**config.mk**
```make
export PLATFORM = asap7
export DESIGN_NAME = key_schedule_ctrl
export DESIGN_NICKNAME = d
export VERILOG_FILES = /design/src/rtl/key_schedule_ctrl.sv
export SDC_FILE = /design/constraint.sdc
export NUM_CORES = 1
export LEC_CHECK = 0
export BUFFER_PORTS_ARGS = -buffer_cell BUFx2_ASAP7_75t_R
export CORE_MARGIN = 2
export CORE_UTILIZATION = 50
export CORNER = WC
export CTS_CLUSTER_DIAMETER = 20
export DETAILED_ROUTE_END_ITERATION = 8
export GPL_ROUTABILITY_DRIVEN = 1
export PLACE_DENSITY = 0.75
export SETUP_SLACK_MARGIN = 10.0
export SLEW_MARGIN = 20
export SYNTH_ARGS = -nofsm -noshare
export SYNTH_HDL_FRONTEND = slang
export SYNTH_SLANG_ARGS = --single-unit
```
**constraint.sdc**
```tcl
# times in ps, capacitances in fF
create_clock -name clk -period 530 [get_ports clk]
set_clock_uncertainty 15 [all_clocks]
set_input_delay 26.5 -clock clk [delete_from_list [all_inputs] [get_ports clk]]
set_output_delay 26.5 -clock clk [all_outputs]
set_load 2 [all_outputs]
```
**src/rtl/key_schedule_ctrl.sv**
```systemverilog
// Sequencer for the byte-serial AES-128 key register unit: key load handshake,
// one-hot key-unit strobes, round-constant generation and round-key valid flag.
module key_schedule_ctrl #(
  parameter int NR = 10
) (
  input  logic       clk,
  input  logic       rst,
  input  logic       start,
  input  logic       keyValid,
  output logic       keyReady,
  input  logic       stall,
  output logic       en,
  output logic       doSboxIn,
  output logic       doFirstSubkey,
  output logic       doKeyFirstCol,
  output logic       doKeyOtherCol,
  output logic [7:0] rcon,
  output logic       rconEn,
  output logic       roundKeyValid,
  output logic [3:0] roundIdx,
  output logic [3:0] byteIdx,
  output logic       busy,
  output logic       done
);

  typedef enum logic [2:0] {
    S_IDLE, S_LOAD, S_FSUB, S_SBOX, S_FCOL, S_OCOL, S_DONE
  } state_e;

  localparam logic [3:0] NR_L = 4'(NR);

  state_e     state_q, state_d;
  logic [3:0] byteCnt_q, byteCnt_d;
  logic [3:0] roundCnt_q, roundCnt_d;
  logic [7:0] rcon_q, rcon_d;
  logic       step;

  always_ff @(posedge clk) begin
    if (rst) begin
      state_q    <= S_IDLE;
      byteCnt_q  <= 4'd0;
      roundCnt_q <= 4'd0;
      rcon_q     <= 8'h00;
    end else begin
      state_q    <= state_d;
      byteCnt_q  <= byteCnt_d;
      roundCnt_q <= roundCnt_d;
      rcon_q     <= rcon_d;
    end
  end

  // Everything except the LOAD handshake advances on every non-stalled cycle;
  // LOAD advances only when a key byte is actually accepted.
  always_comb begin
    state_d       = state_q;
    byteCnt_d     = byteCnt_q;
    roundCnt_d    = roundCnt_q;
    rcon_d        = rcon_q;
    keyReady      = 1'b0;
    en            = 1'b0;
    doSboxIn      = 1'b0;
    doFirstSubkey = 1'b0;
    doKeyFirstCol = 1'b0;
    doKeyOtherCol = 1'b0;
    rconEn        = 1'b0;
    roundKeyValid = 1'b0;
    done          = 1'b0;
    busy          = (state_q != S_IDLE);
    step          = ~stall;

    case (state_q)
      S_IDLE: begin
        if (start && step) begin
          state_d    = S_LOAD;
          byteCnt_d  = 4'd0;
          roundCnt_d = 4'd0;
          rcon_d     = 8'h00;
        end
      end
      S_LOAD: begin
        keyReady = step;
        en       = keyValid & step;
        if (en) begin
          if (byteCnt_q == 4'd15) begin
            state_d   = S_FSUB;
            byteCnt_d = 4'd0;
          end else begin
            byteCnt_d = byteCnt_q + 4'd1;
          end
        end
      end
      S_FSUB: begin
        doFirstSubkey = step;
        roundKeyValid = step;
        if (step) begin
          if (byteCnt_q == 4'd15) begin
            state_d    = S_SBOX;
            byteCnt_d  = 4'd0;
            roundCnt_d = 4'd1;
            rcon_d     = 8'h01;
          end else begin
            byteCnt_d = byteCnt_q + 4'd1;
          end
        end
      end
      S_SBOX: begin
        doSboxIn = step;
        if (step) begin
          if (byteCnt_q == 4'd3) begin
            state_d   = S_FCOL;
            byteCnt_d = 4'd0;
          end else begin
            byteCnt_d = byteCnt_q + 4'd1;
          end
        end
      end
      S_FCOL: begin
        doKeyFirstCol = step;
        roundKeyValid = step;
        rconEn        = step && (byteCnt_q == 4'd0);
        if (step) begin
          if (byteCnt_q == 4'd3) begin
            state_d   = S_OCOL;
            byteCnt_d = 4'd0;
          end else begin
            byteCnt_d = byteCnt_q + 4'd1;
          end
        end
      end
      S_OCOL: begin
        doKeyOtherCol = step;
        roundKeyValid = step;
        if (step) begin
          if (byteCnt_q == 4'd11) begin
            byteCnt_d = 4'd0;
            if (roundCnt_q < NR_L) begin
              // Next Rcon is the GF(2^8) doubling of the current one.
              state_d    = S_SBOX;
              roundCnt_d = roundCnt_q + 4'd1;
              rcon_d     = {rcon_q[6:0], 1'b0} ^ (rcon_q[7] ? 8'h1B : 8'h00);
            end else begin
              state_d = S_DONE;
            end
          end else begin
            byteCnt_d = byteCnt_q + 4'd1;
          end
        end
      end
      S_DONE: begin
        done = step;
        if (step) begin
          state_d    = S_IDLE;
          byteCnt_d  = 4'd0;
          roundCnt_d = 4'd0;
          rcon_d     = 8'h00;
        end
      end
      default: state_d = S_IDLE;
    endcase
  end

  assign rcon     = rcon_q;
  assign roundIdx = roundCnt_q;
  assign byteIdx  = byteCnt_q;

endmodule

```
**asap7_excerpts/config.mk**
```make
# Excerpt of asap7/config.mk
# A value set with ?= is a default, which the design's own settings replace.
export DONT_USE_CELLS          = *x1p*_ASAP7* *xp*_ASAP7*
export DONT_USE_CELLS          += SDF* ICG*
export PLACE_DENSITY ?= 0.60
export MIN_ROUTING_LAYER       ?= M2
export MIN_CLK_ROUTING_LAYER   ?= M4
export MAX_ROUTING_LAYER       ?= M7
```
**asap7_excerpts/tech.lef**
```lef
# Excerpt of asap7/lef/asap7_tech_1x_201209.lef
LAYER M2
  TYPE ROUTING ;
  DIRECTION HORIZONTAL ;
  WIDTH 0.018 ;
  PITCH 0.045 0.036 ;
END M2
LAYER M3
  TYPE ROUTING ;
  DIRECTION VERTICAL ;
  PITCH 0.036 ;
  WIDTH 0.018 ;
END M3
LAYER M4
  TYPE ROUTING ;
  DIRECTION HORIZONTAL ;
  PITCH 0.048 ;
  WIDTH 0.024 ;
END M4
LAYER M5
  TYPE ROUTING ;
  DIRECTION VERTICAL ;
  PITCH 0.048 ;
  WIDTH 0.024 ;
END M5
LAYER M6
  TYPE ROUTING ;
  DIRECTION HORIZONTAL ;
  PITCH 0.064 ;
  WIDTH 0.032 ;
END M6
LAYER M7
  TYPE ROUTING ;
  DIRECTION VERTICAL ;
  PITCH 0.064 ;
  WIDTH 0.032 ;
  TYPE ROUTING ;
  DIRECTION VERTICAL ;
END M7
# Excerpt of asap7/lef/asap7sc7p5t_28_R_1x_220121a.lef
SITE asap7sc7p5t
  CLASS CORE ;
  SIZE 0.054 BY 0.270 ;
END asap7sc7p5t
```
**asap7_excerpts/setRC.tcl**
```tcl
# Excerpt of asap7/setRC.tcl
# kohm/um and fF/um, for estimates until the routed wires are extracted.
set_layer_rc -layer M2 -resistance 4.62311E-02 -capacitance 1.84542E-01
set_layer_rc -layer M3 -resistance 3.63251E-02 -capacitance 1.53955E-01
set_layer_rc -layer M4 -resistance 2.03083E-02 -capacitance 1.89434E-01
set_layer_rc -layer M5 -resistance 1.93005E-02 -capacitance 1.71593E-01
set_layer_rc -layer M6 -resistance 1.18619E-02 -capacitance 1.76146E-01
set_layer_rc -layer M7 -resistance 1.25311E-02 -capacitance 1.47030E-01
set_wire_rc -signal -resistance 3.23151E-02 -capacitance 1.73323E-01
set_wire_rc -clock -resistance 5.13971E-02 -capacitance 1.44549E-01
```
**asap7_excerpts/cells.lib**
```liberty
/* Excerpt of the cell library that the flow read, with its values unchanged. It holds, for a
   selection of cell families, the type with the most instances after synthesis (run 1). Some cells
   of the worst setup path after layout (run 1) are included. Delay tables are given for some arcs
   of that path. All files have the units and conditions of the first. Other cells, attributes and
   tables are omitted. */
/* asap7/lib/NLDM/asap7sc7p5t_AO_RVT_SS_nldm_211120.lib.gz */
library (asap7sc7p5t_AO_RVT_SS_nldm_211120) {
  delay_model : table_lookup;
  capacitive_load_unit (1,ff);
  leakage_power_unit : "1pW";
  time_unit : "1ps";
  voltage_unit : "1V";
  nom_temperature : 100;
  nom_voltage : 0.63;
  operating_conditions (PVT_0P63V_100C) {
    process : 1;
    temperature : 100;
    voltage : 0.63;
  }
  lu_table_template (delay_template_7x7_x1) {
    variable_1 : input_net_transition;
    variable_2 : total_output_net_capacitance;
  }
  cell (AOI21x1_ASAP7_75t_R) {
    area : 0.11664;
    pin (Y) {
      direction : output;
      function : "(!A1 * !B) + (!A2 * !B)";
      timing () {
        related_pin : "A1";
        timing_sense : negative_unate;
        timing_type : combinational;
        cell_rise (delay_template_7x7_x1) {
          index_1 ("5, 10, 20, 40, 80, 160, 320");
          index_2 ("0.36, 0.72, 1.44, 2.88, 5.76, 11.52, 23.04");
          values ( \
            "12.0445, 14.5027, 19.2358, 28.4941, 46.7844, 83.2488, 156.093", \
            "13.2334, 15.7095, 20.5111, 29.8034, 48.1686, 84.6802, 157.545", \
            "15.4834, 18.0804, 22.9073, 32.2839, 50.7573, 87.3244, 160.186", \
            "18.338, 21.5428, 27.2015, 37.0366, 55.6323, 92.2663, 165.26", \
            "22.2582, 26.2221, 33.3225, 45.2268, 65.6688, 102.351, 175.213", \
            "27.0795, 32.3916, 41.392, 56.5063, 81.243, 122.279, 195.439", \
            "33.5849, 40.2557, 51.9397, 71.538, 102.862, 152.812, 235.795" \
          );
        }
      }
    }
    pin (A1) {
      direction : input;
      capacitance : 1.02945;
      rise_capacitance : 1.02081;
      fall_capacitance : 1.02945;
    }
    pin (A2) {
      direction : input;
      capacitance : 0.885352;
      rise_capacitance : 0.885352;
      fall_capacitance : 0.883103;
    }
    pin (B) {
      direction : input;
      capacitance : 1.06635;
      rise_capacitance : 1.06635;
      fall_capacitance : 1.06424;
    }
  }
}
/* asap7/lib/NLDM/asap7sc7p5t_INVBUF_RVT_SS_nldm_220122.lib.gz */
library (asap7sc7p5t_INVBUF_RVT_SS_nldm_211120) {
  cell (INVx1_ASAP7_75t_R) {
    area : 0.04374;
    leakage_power () {
      value : 707.158;
    }
    pin (Y) {
      direction : output;
      function : "!A";
    }
    pin (A) {
      direction : input;
      capacitance : 0.578766;
      rise_capacitance : 0.578766;
      fall_capacitance : 0.578112;
    }
  }
}
/* asap7/lib/NLDM/asap7sc7p5t_SEQ_RVT_SS_nldm_220123.lib */
library (asap7sc7p5t_SEQ_RVT_SS_nldm_220123) {
  lu_table_template (delay_template_7x7) {
    variable_1 : input_net_transition;
    variable_2 : total_output_net_capacitance;
  }
  cell (DFFHQNx1_ASAP7_75t_R) {
    area : 0.2916;
    leakage_power () {
      value : 3148.24;
    }
    pin (QN) {
      direction : output;
      function : "IQN";
      timing () {
        related_pin : "CLK";
        timing_sense : non_unate;
        timing_type : rising_edge;
        cell_fall (delay_template_7x7) {
          index_1 ("5, 10, 20, 40, 80, 160, 320");
          index_2 ("0.72, 1.44, 2.88, 5.76, 11.52, 23.04, 46.08");
          values ( \
            "68.9433, 77.2515, 90.3294, 109.369, 140.568, 197.644, 309.42", \
            "70.7562, 79.0601, 92.1511, 111.196, 142.39, 199.458, 311.233", \
            "74.375, 82.6789, 95.7604, 114.813, 145.952, 203.077, 314.854", \
            "81.2066, 89.5065, 102.591, 121.647, 152.842, 209.916, 321.694", \
            "91.8459, 100.137, 113.216, 132.27, 163.476, 220.554, 332.333", \
            "106.723, 115.02, 128.135, 147.19, 178.431, 235.508, 347.295", \
            "127.73, 135.986, 149.019, 168.13, 199.333, 256.593, 368.331" \
          );
        }
      }
    }
    pin (CLK) {
      direction : input;
      capacitance : 0.446638;
      rise_capacitance : 0.446567;
      fall_capacitance : 0.446638;
    }
    pin (D) {
      direction : input;
      capacitance : 0.524726;
      rise_capacitance : 0.524726;
      fall_capacitance : 0.518657;
    }
    ff (IQN,IQNN) {
      clocked_on : "CLK";
      next_state : "!D";
    }
  }
}
/* asap7/lib/NLDM/asap7sc7p5t_SIMPLE_RVT_SS_nldm_211120.lib.gz */
library (asap7sc7p5t_SIMPLE_RVT_SS_nldm_211120) {
  lu_table_template (delay_template_7x7_x1) {
    variable_1 : input_net_transition;
    variable_2 : total_output_net_capacitance;
  }
  cell (AND3x1_ASAP7_75t_R) {
    area : 0.08748;
    leakage_power () {
      value : 1507.8;
    }
    pin (Y) {
      direction : output;
      function : "(A * B * C)";
    }
    pin (A) {
      direction : input;
      capacitance : 0.548668;
      rise_capacitance : 0.547046;
      fall_capacitance : 0.548668;
    }
    pin (B) {
      direction : input;
      capacitance : 0.511133;
      rise_capacitance : 0.511133;
      fall_capacitance : 0.501984;
    }
    pin (C) {
      direction : input;
      capacitance : 0.510343;
      rise_capacitance : 0.510343;
      fall_capacitance : 0.499426;
    }
  }
  cell (OR4x1_ASAP7_75t_R) {
    area : 0.10206;
    pin (Y) {
      direction : output;
      function : "(A) + (B) + (C) + (D)";
      timing () {
        related_pin : "A";
        timing_sense : positive_unate;
        timing_type : combinational;
        cell_fall (delay_template_7x7_x1) {
          index_1 ("5, 10, 20, 40, 80, 160, 320");
          index_2 ("0.72, 1.44, 2.88, 5.76, 11.52, 23.04, 46.08");
          values ( \
            "50.1902, 56.5222, 66.5801, 83.3008, 112.865, 169.198, 280.721", \
            "50.6596, 56.9817, 67.0799, 83.7848, 113.391, 169.679, 281.2", \
            "52.3696, 58.6737, 68.78, 85.5284, 115.071, 171.416, 282.938", \
            "57.2389, 63.5329, 73.6193, 90.342, 119.919, 176.262, 287.793", \
            "67.2633, 73.7112, 83.9587, 100.724, 130.36, 186.675, 298.191", \
            "81.4114, 87.9599, 98.5347, 115.88, 146.335, 202.887, 314.39", \
            "102.339, 109.308, 120.295, 138.114, 168.306, 225.757, 337.953" \
          );
        }
      }
    }
    pin (A) {
      direction : input;
      capacitance : 0.553988;
      rise_capacitance : 0.553988;
      fall_capacitance : 0.55117;
    }
    pin (B) {
      direction : input;
      capacitance : 0.50988;
      rise_capacitance : 0.503481;
      fall_capacitance : 0.50988;
    }
    pin (C) {
      direction : input;
      capacitance : 0.505853;
      rise_capacitance : 0.497947;
      fall_capacitance : 0.505853;
    }
    pin (D) {
      direction : input;
      capacitance : 0.524946;
      rise_capacitance : 0.515291;
      fall_capacitance : 0.524946;
    }
  }
}
```
Word level (Yosys, flattened, before mapping)

Cells that the tools add are included.

Input bits: 5
Flip-flop bits (word level): 19
Output and inout port bits: 26
Word-level logic and storage cells: 93

Eq/ne operators: 23
Mux-type cells: 48
Magnitude comparators: 1
Add/subtract/negate cells: 2
Bitwise operators: 3
Reductions and logical operators: 12

Operators by type and width:

| operator              | number |
|---|---|
| $mux W4               | 14 |
| $mux W8               | 7 |
| $mux W3               | 13 |
| $pmux W8 S4           | 1 |
| $ne A2 B2 Y1 const B  | 14 |
| $pmux W4 S6           | 1 |
| $pmux W3 S7           | 1 |
| $pmux W4 S4           | 1 |
| $reduce_and A12 Y1    | 1 |
| $eq A3 B3 Y1 const B  | 3 |
| $mux W1               | 9 |
| $add A4 B1 Y4 const B | 2 |
| $eq A4 B4 Y1 const B  | 2 |
| $reduce_and A8 Y1     | 1 |
| $xor A8 B5 Y8         | 1 |
| $reduce_and A7 Y1     | 1 |
| $eq A3 B2 Y1 const B  | 2 |
| $reduce_bool A6 Y1    | 1 |
| $mux W5               | 1 |
| $eq A4 B2 Y1 const B  | 1 |
| $logic_not A4 Y1      | 1 |
| $lt A4 B4 Y1 const B  | 1 |
| $reduce_bool A4 Y1    | 1 |
| $eq A3 B1 Y1 const B  | 1 |
| other kinds (7)       | 8 |

Logic depth before layout (Yosys ltp)

Gate-level depths: netlist (run 1).

Depth in word-level cells: 6
Gate-level depth with buffers: 9
Gate-level depth less buffers: 6

Worst setup path after synthesis (run 1)

No wires, ideal clock.

Path kind: register -> register
Start: reg state_q[2]
End: reg rcon_q[2] (netlist: rcon[2])
Buffers on the path: 3
Data arrival time: 451.0 ps
Library setup time: 29.9 ps
Cell stages (with the launch flop): 10
Setup slack: 34.1 ps
Clock period less this slack: 495.9 ps
Path through: DFFHQNx1 > INVx1 > AND3x1 > BUFx3 > AO21x1 > BUFx6f > OR3x2 > BUFx6f > OR3x1 > AOI21x1

Longest elaborated chain between the ends: 3
Elaborated cells between the ends (all ways): 14
Those cells by class: eq/ne: 10; mux: 1; reduce/logical: 3

Ends and longest elaborated chain:

| what                                                                | line | text |
|---|---|---|
| start, declared                                                     | 32   | `state_e state_q, state_d;` |
| start signal, assigned                                              | 45   | `state_q <= state_d;` |
| $eq A3 B3 Y1 (tied with other cells)                                | 71   | `case (state_q)` |
| $reduce_bool A4 Y1 (no source line) or $ne A2 B2 Y1 (tied branches) | --   |  |
| $reduce_and A8 Y1 (no source line)                                  | --   |  |
| end signal, assigned                                                | 48   | `rcon_q <= rcon_d;` |
| end, declared                                                       | 35   | `logic [7:0] rcon_q, rcon_d;` |

Several ways; a longest one is shown, not always the timed one.
A chain may end at the register's enable or synchronous reset.

Final worst setup path (run 1)

Start: reg byteCnt_q[0] (netlist: byteIdx[0])
End: reg state_q[0]

Longest elaborated chain between the ends: 3
Elaborated cells between the ends (all ways): 9
Those cells by class: eq/ne: 8; reduce/logical: 1

Ends and longest elaborated chain:

| what                                  | line | text |
|---|---|---|
| start, declared                       | 33   | `logic [3:0] byteCnt_q, byteCnt_d;` |
| start signal, assigned                | 46   | `byteCnt_q <= byteCnt_d;` |
| $eq A4 B4 Y1 (tied with other cells)  | 134  | `if (byteCnt_q == 4'd11) begin` |
| $ne A2 B2 Y1 (no source line)         | --   |  |
| $reduce_and A12 Y1 (no source line) * | --   |  |

Mark *: on every way between the ends. The rest lies on a longest branch, timed or not.

Cells and area after synthesis (run 1), for the excerpt's cell types

Cells by type:

| library cell     | number | total area (um^2) |
|---|---|---|
| INVx1            | 20     | 0.875 |
| DFFHQNx1         | 19     | 5.540 |
| AND3x1           | 14     | 1.225 |
| AOI21x1          | 12     | 1.400 |
| OR4x1            | 9      | 0.919 |
| other types (25) | 102    | 10.104 |
| all cells        | 176    | 20.062 |

Slew, load and delay along the final worst setup path (run 1)

Extracted parasitics: loads include the wires, and delays are computed at the effective capacitance, not at the whole load.

Path kind: register -> register
Clock arrival at the launching flip-flop: 66.8 ps

Arc by arc:

| library cell | pins    | edge in and out | input wire delay (ps) | input transition (ps) | fanout | output load (fF) | cell delay (ps) | arrival at the output (ps) |
|---|---|---|---|---|---|---|---|---|
| DFFHQNx1     | CLK->QN | rise->fall      | 0.0                   | 50.5                  | 6      | 4.68             | 116.9           | 183.8 |
| BUFx2        | A->Y    | fall->fall      | 0.7                   | 75.6                  | 8      | 5.07             | 60.7            | 245.2 |
| OR4x1        | A->Y    | fall->fall      | 0.7                   | 35.5                  | 3      | 2.32             | 68.5            | 314.4 |
| OA21x2       | A2->Y   | fall->fall      | 0.2                   | 39.6                  | 1      | 0.62             | 43.3            | 357.9 |
| AO222x2      | A2->Y   | fall->fall      | 0.0                   | 13.9                  | 5      | 3.81             | 78.6            | 436.5 |
| OR4x1        | C->Y    | fall->fall      | 0.3                   | 38.6                  | 1      | 1.08             | 65.0            | 501.8 |
| AOI21x1      | A1->Y   | fall->rise      | 0.1                   | 26.6                  | 1      | 1.11             | 21.9            | 523.8 |

Data arrival time: 524.0 ps
Data required time: 560.6 ps
Setup slack: 36.6 ps

==> results.md, run 1 <==
- Status: finished clean
- Initial Utilization: a little over half
- Hold Vio Cnt, Final: 0
- Worst rel slew slack: 60.1%
- CP peak stage delay: between 100 and 150 ps
- CTS tree: done
- Hold Path Stages: 3
- Post-synthesis compound-gate area fraction: 25.5%
- Final Max Slew Viols: 0
- Placer Congestion: 0.493
- Routed WL: approximately 420 um
- # Max-Cap Violations: 0
- Setup TNS: 0 ps
- FF/Latch Area: approximately 5.5 sq um
- Max Buffers Root-to-Sink: 2
- # setup viols final: 0
- Area delta synth->final: 16.9%
- Largest net degree at the start of global routing: 16
- Die Y: 10.3 um
- XOR/XNOR Fraction of Synth Area: approximately 2.4%
- Fill count: 200
- Seq/Total Area, Yosys: 27.6%
- Max Used Layer: M5
- Tmin final: between 400 and 500 ps
- Gate power share: between 50% and 60%
- IO buf count: 30
- Vias post-DR: 1626
- DR iter-0 viols: 29
- Adder and majority gate portion of the synthesized area: 0%
- R2r setup slk: 37 ps
- IO Count: 31
- Synthesized cell area: approximately 20 sq um
- M2 wire length: 152 um
- Cell Int Power: 0.0920 mW
- Synthesized flop and latch total: 19
- Ys Warns: 1
- Worst path top cell family by delay: compound AO/OA/AOI/OAI gates
- DR DRC count: 0
- Pwr Density: 6740 nW/um^2
- Design area: between 20 and 25 sq um
- Die W: approximately 10 um
- TritonCTS Buffers: 3
- Via density per instance: approximately 6.5
- Crit Path Max Fanout: 8
- Reg2reg path depth: 6
- Largest family of logic cells by synthesized area: simple AND/OR/NAND/NOR gates
- Area used by multi-input combinational logic: around 12 sq um
- Antenna diode count: 0
- Post-Synthesis Cells: 176
- Share of layout cells above drive strength 1: a little under two fifths
- Buf/Inv on CP: 1
- Setup ws final: ~37 ps
- Fraction of the mapped netlist area in simple logic gates: approximately 32%
- Clock Tree Root: BUFx2
- M4 wire length: 35 um
- Vias in the first global route: 1504
- Top cell type's share of synthesized area: between 20 and 30%
- Worst Hold Class: input port to register
- First-pass GRT wire length: 682 um
- Sw frac: 41.6%
- Distinct cells, synth: 30
- Slowest-stage cell, CP: DFFHQNx1
- Worst Hold End: roundIdx[3]$_SDFFE_PP0P_
- Critical Path RT: between 500 and 600 ps
- Leak: 318 nW
- Clk slew on worst S/H paths: 53 ps
- GR Overflow Total: 0
- Drt first pass iters: 2
- Synth Net Count: 181
- Crit path top cell by count: OR4x1
- Clock share of power: 13.4%
- Wire per inst: 1.67 um
- RSZ-0062 raised after global routing: false
- GRT Total Usage: 4.67%
- Fmax: 2030 MHz
- WP data arrival: 524 ps
- Post-Syn Area per Cell: 0.114 sq um
- Final Cycle Share: 93.1%
- Skew-Pair Late Insertion Delay: 69 ps
- Setup CP Type: register to register
- Register share of total power: 30.0%
- Worst Hold Margin: 14.2 ps
- Placed Instance Area: 23.0 sq um
- Die area: around 110 sq um
- Largest cells by area after synthesis: DFFHQNx1 28%, AOI21x1 7.0%, AND3x1 6.1%, NAND2x1 5.7%, AO21x1 5.2%
- Critical path, cell by cell: BUFx2 > OR4x1 > OA21x2 > AO222x2 > OR4x1 > AOI21x1
- Hold Crit Start: rst
- Slew @ Worst Pin: around 130 ps
- # H-tree levels: 1
- Clock sink count: 19
- Dpl ws: 44.9 ps
- M3 wire length: 217 um
- Power Total: 0.158 mW
- Most common cell after layout, fill and taps aside: BUFx2
- CP endpoint kind: register
- Routed Antenna Nets: 0
- Nets: between 200 and 250
- Leading area contributor after synthesis: DFFHQNx1
- Reg-to-Reg End: state_q[0]$_SDFFE_PP0P_
- Startpoint Class: register
- R2R Path Start: byteIdx[0]$_SDFFE_PP0P_
- Post-detail-place hpwl: 340 um
- Core Footprint: 37.2 sq um
- Number of core rows: 22
- Worst vdd ir: around 0.0021 V
- Psw: 0.0658 mW
- Commonest cells after routing, fill and taps aside: 46 x BUFx2, 20 x INVx1, 19 x DFFHQNx1, 14 x AND3x1, 13 x NAND2x1
[worst register-to-register path, stage by stage, from the launching register on]
cell	delay, ps
DFFHQNx1	117
BUFx2	61
OR4x1	69
OA21x2	44
AO222x2	79
OR4x1	65
AOI21x1	22
[logic make-up after synthesis]
family,count (synthesis)
and+or+nand+nor,70
AOI/OAI and AO/OA,45
buffers and inverters,39
DFF,19
xor gates and xnor gates,3
[power groups by stage]
| stage | sequential [mW] | combinational, mW | clock [mW] |
|---|---|---|---|
| 2_1_floorplan | 0.0470 | 0.0784 | 0 |
| 3_3_place_gp | 0.0488 | 0.0891 | 0 |
| 3_5_place_dp | 0.0489 | 0.0900 | 0 |
| 4_1_cts | 0.0474 | 0.0902 | 0.0215 |
| 5_1_grt | 0.0481 | 0.0946 | 0.0226 |
| 6_report | 0.0475 | 0.0895 | 0.0211 |
[area by class of cell]
class | count | area share, %
Tap cell | 44 | 5.47
Clock buffer | 4 | 1.80
Inverter | 23 | 4.47
Sequential cell | 19 | 23.6
Timing Repair Buffer | 43 | 13.4
Multi-Input combinational cell | 118 | 51.3
[what timing repair did]
action	4_1_cts	5_1_grt
gates resized for setup	0	0
hold buffers	1	0
setup buffers	0	0
endpoints found under the hold margin	13	0
setup endpoints to repair	0	0
[synth_stat cells (all sizes together)]
| cell type | instances |
|---|---|
| INV | 23 |
| DFFHQN | 19 |
| BUF | 16 |
| AND3 | 14 |
| NAND2 | 13 |
| AO21 | 12 |
| AOI21 | 12 |
| OR3 | 10 |
| OA21 | 9 |
| OR4 | 9 |
| AND2 | 8 |
| NOR2 | 8 |
| AOI211 | 4 |
| OR2 | 3 |
| XOR2 | 3 |
| AND4 | 2 |
| OA211 | 2 |
| OAI21 | 2 |
| AND5 | 1 |
| AO221 | 1 |
| AO222 | 1 |
| AO32 | 1 |
| AOI22 | 1 |
| NOR3 | 1 |
| OR5 | 1 |
[metal layers]
metal  up-vias  track usage [%]
M5           0            0.954
M6           0                0
M3          95             10.0
M4          25             1.89
M2         844             9.49
M1         662                -
M7           -                0
[worst max path at each step]
stage | startpoint | end | slack, ps | cells after the start
after floorplan | state_q[2]$_SDFFE_PP0P_ | rcon[2]$_SDFFE_PP0P_ | 34 | 9
after global placement | byteIdx[0]$_SDFFE_PP0P_ | state_q[0]$_SDFFE_PP0P_ | 52 | 6
after detailed placement | state_q[0]$_SDFFE_PP0P_ | roundIdx[3]$_SDFFE_PP0P_ | 45 | 6
after CTS | byteIdx[0]$_SDFFE_PP0P_ | state_q[0]$_SDFFE_PP0P_ | 38 | 6
after global routing | byteIdx[0]$_SDFFE_PP0P_ | state_q[0]$_SDFFE_PP0P_ | 20 | 6
final | byteIdx[0]$_SDFFE_PP0P_ | state_q[0]$_SDFFE_PP0P_ | 37 | 6
[metrics by stage]
stage | std cells | util, %
3_3_place_gp | 246 | 61.7
2_1_floorplan | 176 | -
3_5_place_dp | 246 | 61.7
6_report | 251 | 63.0
5_1_grt | 251 | 63.0
4_1_cts | 251 | 63.0
[registers in the layout, summed over array words and instances (netlist names)]
| signal | flops |
|---|---|
| roundIdx | 4 |
| byteIdx | 4 |
| rcon | 8 |
| state_q | 3 |
(Power assumes the default switching activity.)
==> run 2, diff against run 1 <==
==> constraint.sdc (replaced) <==
# times in ps, capacitances in fF
create_clock -name clk -period 500 [get_ports clk]
set_clock_uncertainty 15 [all_clocks]
set_input_delay 25 -clock clk [delete_from_list [all_inputs] [get_ports clk]]
set_output_delay 25 -clock clk [all_outputs]
set_load 2 [all_outputs]
==> run 2 against run 1 <==
Net effect:
- clock-buffer cell count is the same
- via count grew 4.0%
- combinational power grew 14%
- critical path depth grew 1
- cell area grew 1.7%
- highest routed layer unchanged
==> results.md, run 2 (synthesized netlist as in run 1, its figures left out) <==
- Die Y: 10.3 um (unchanged)
- DR iter-0 viols: 60 (+110%)
- Largest net degree at the start of global routing: 15 (-1)
- # Max-Cap Violations: 0 (unchanged)
- TritonCTS Buffers: 3 (unchanged)
- Setup TNS: 0 ps (unchanged)
- Core Footprint: 37.2 sq um (unchanged)
- Worst Hold Class: input port to register
- Initial Utilization: 53.9% (unchanged)
- Placer Congestion: 0.487 (-1.2%)
- Hold Vio Cnt, Final: 0 (unchanged)
- R2r setup slk: 21 ps (-16 ps)
- Largest register FFs: 8 (unchanged)
- # setup viols final: 0 (unchanged)
- Clock sink count: 19 (unchanged)
- Area delta synth->final: 18.9%
- Max Buffers Root-to-Sink: 2 (unchanged)
- Share of layout cells above drive strength 1: 39.2% (+2.0 points)
- Critical Path RT: 532 ps (-28 ps)
- Commonest cells after routing, fill and taps aside: 46 x BUFx2, 19 x DFFHQNx1, 18 x INVx1, 14 x AND3x1, 13 x NAND2x1
- Tmin final: 479 ps (-14.2 ps)
- WP data arrival: 512 ps (-12 ps)
- Final non-filler cell total: 253 (+0.80%)
- Dpl ws: 23.0 ps (-22.0 ps)
- Die W: 10.3 um (unchanged)
- Layout Utilization: 64.1% (+1.1 points)
- First-pass GRT wire length: 720 um (+5.6%)
- IO Count: 31 (unchanged)
- Number of core rows: 22 (unchanged)
- Final Max Slew Viols: 0 (unchanged)
- Setup CP Type: register to register
- Final Cycle Share: 95.9% (+2.7 points)
- Vias in the first global route: 1508 (+0.27%)
- RSZ-0062 raised after global routing: true
- Routed WL: 438 um (+4.3%)
- Skew-Pair Late Insertion Delay: 69 ps (about the same)
- CTS tree: done
- IO buf count: 30 (unchanged)
- Nets: 215 (+0.94%)
- Clock Tree Root: BUFx2
- Wire per inst: 1.73 um (+3.5%)
- GR Overflow Total: 0 (unchanged)
- DR DRC count: 0 (unchanged)
- Startpoint Class: register
- Most common cell after layout, fill and taps aside: BUFx2
- Slew @ Worst Pin: 127 ps (-0.659 ps)
- Setup ws final: 20.7 ps (-15.8 ps)
- Leak: 326 nW (+2.5%)
- Antenna diode count: 0 (unchanged)
- Placed insts: 246 (unchanged)
- Crit Path Max Fanout: 12 (+4)
- Via density per instance: 6.68 (+3.2%)
- Worst vdd ir: 0.00217 V (+5.0%)
- CP endpoint kind: register
- Post-detail-place hpwl: 346 um (+1.9%)
- Vias post-DR: 1691 (+4.0%)
- # H-tree levels: 1 (unchanged)
- Worst rel slew slack: 60.3% (+0.21 points)
- Clk slew on worst S/H paths: 53 ps (about the same)
- Fmax: 2090 MHz (+3.0%)
- Routed Antenna Nets: 0 (unchanged)
- Pwr Density: 7280 nW/um^2 (+8.0%)
- GRT Total Usage: 4.94% (+0.27 points)
- Drt first pass iters: 2 (unchanged)
- Die area: 107 sq um (unchanged)
- Status: finished clean
-- run 2: changes by cell type in the layout (fill, tap and decap cells not counted), sizes merged --
cell / delta
BUF: +2
-- run 2: stage by stage --
step | power [mW] | instance area (sq um) | hold slack (ps)
final | 0.174 | 23.9 | 12.8
after global routing | 0.180 | 23.9 | 13.4
after CTS | 0.170 | 23.5 | 12.8
after detailed placement | 0.148 | 23.1 | 75.2
after global placement | 0.147 | 23.1 | 74.2
after floorplan | 0.133 | 20.1 | 37.6
-- run 2: critical path, stage by stage, from the launching register on --
cell      delay, ps
DFFHQNx1        111
INVx2            34
AND3x1           67
AOI22x1          45
OR3x2            74
BUFx6f           41
OR3x1            50
AOI21x1          19
-- run 2: area by class of cell --
class	instances	area, sq um
fillers	221	13.4
multi-input cells	118	12.2
flip-flops and latches	19	5.54
repair buffers	45	3.37
well taps	44	1.28
inverters	23	1.08
clock buffers	4	0.423
-- run 2: report_power, final --
part           leakage (nW)  switching [mW]  internal, mW
combinational           271          0.0559        0.0455
sequential             48.5         0.00611        0.0434
clock                  7.07          0.0112        0.0114
total                   326          0.0731         0.100
-- run 2: path summary, 6_finish.rpt --
| kind | from | to | cells after the start |
|---|---|---|---|
| worst max register to register | state_q[2]$_SDFFE_PP0P_ | rcon[2]$_SDFFE_PP0P_ | 7 |
| worst max-delay path | state_q[2]$_SDFFE_PP0P_ | rcon[2]$_SDFFE_PP0P_ | 7 |
| worst min-delay path | rst | rcon[6]$_SDFFE_PP0P_ | 3 |
| worst min register to register | rcon[4]$_SDFFE_PP0P_ | rcon[5]$_SDFFE_PP0P_ | 2 |
-- run 2: timing repair --
item / in CTS / in global routing
setup buffers: 0 / 2
hold buffers: 1 / 0
hold endpoints to repair: 13 / 0
endpoints found under the setup margin: 0 / 3
gates resized for setup: 0 / 3
-- run 2: per-layer routing --
| metal | global-route usage (%) | vias to the layer above | wire (um) |
|---|---|---|---|
| M1 | - | 665 | - |
| M2 | 10.5 | 890 | 159 |
| M3 | 10.5 | 113 | 234 |
| M4 | 1.97 | 23 | 35 |
| M5 | 0.649 | 0 | 8 |
| M6 | 0 | 0 | 0 |
| M7 | 0 | - | 0 |
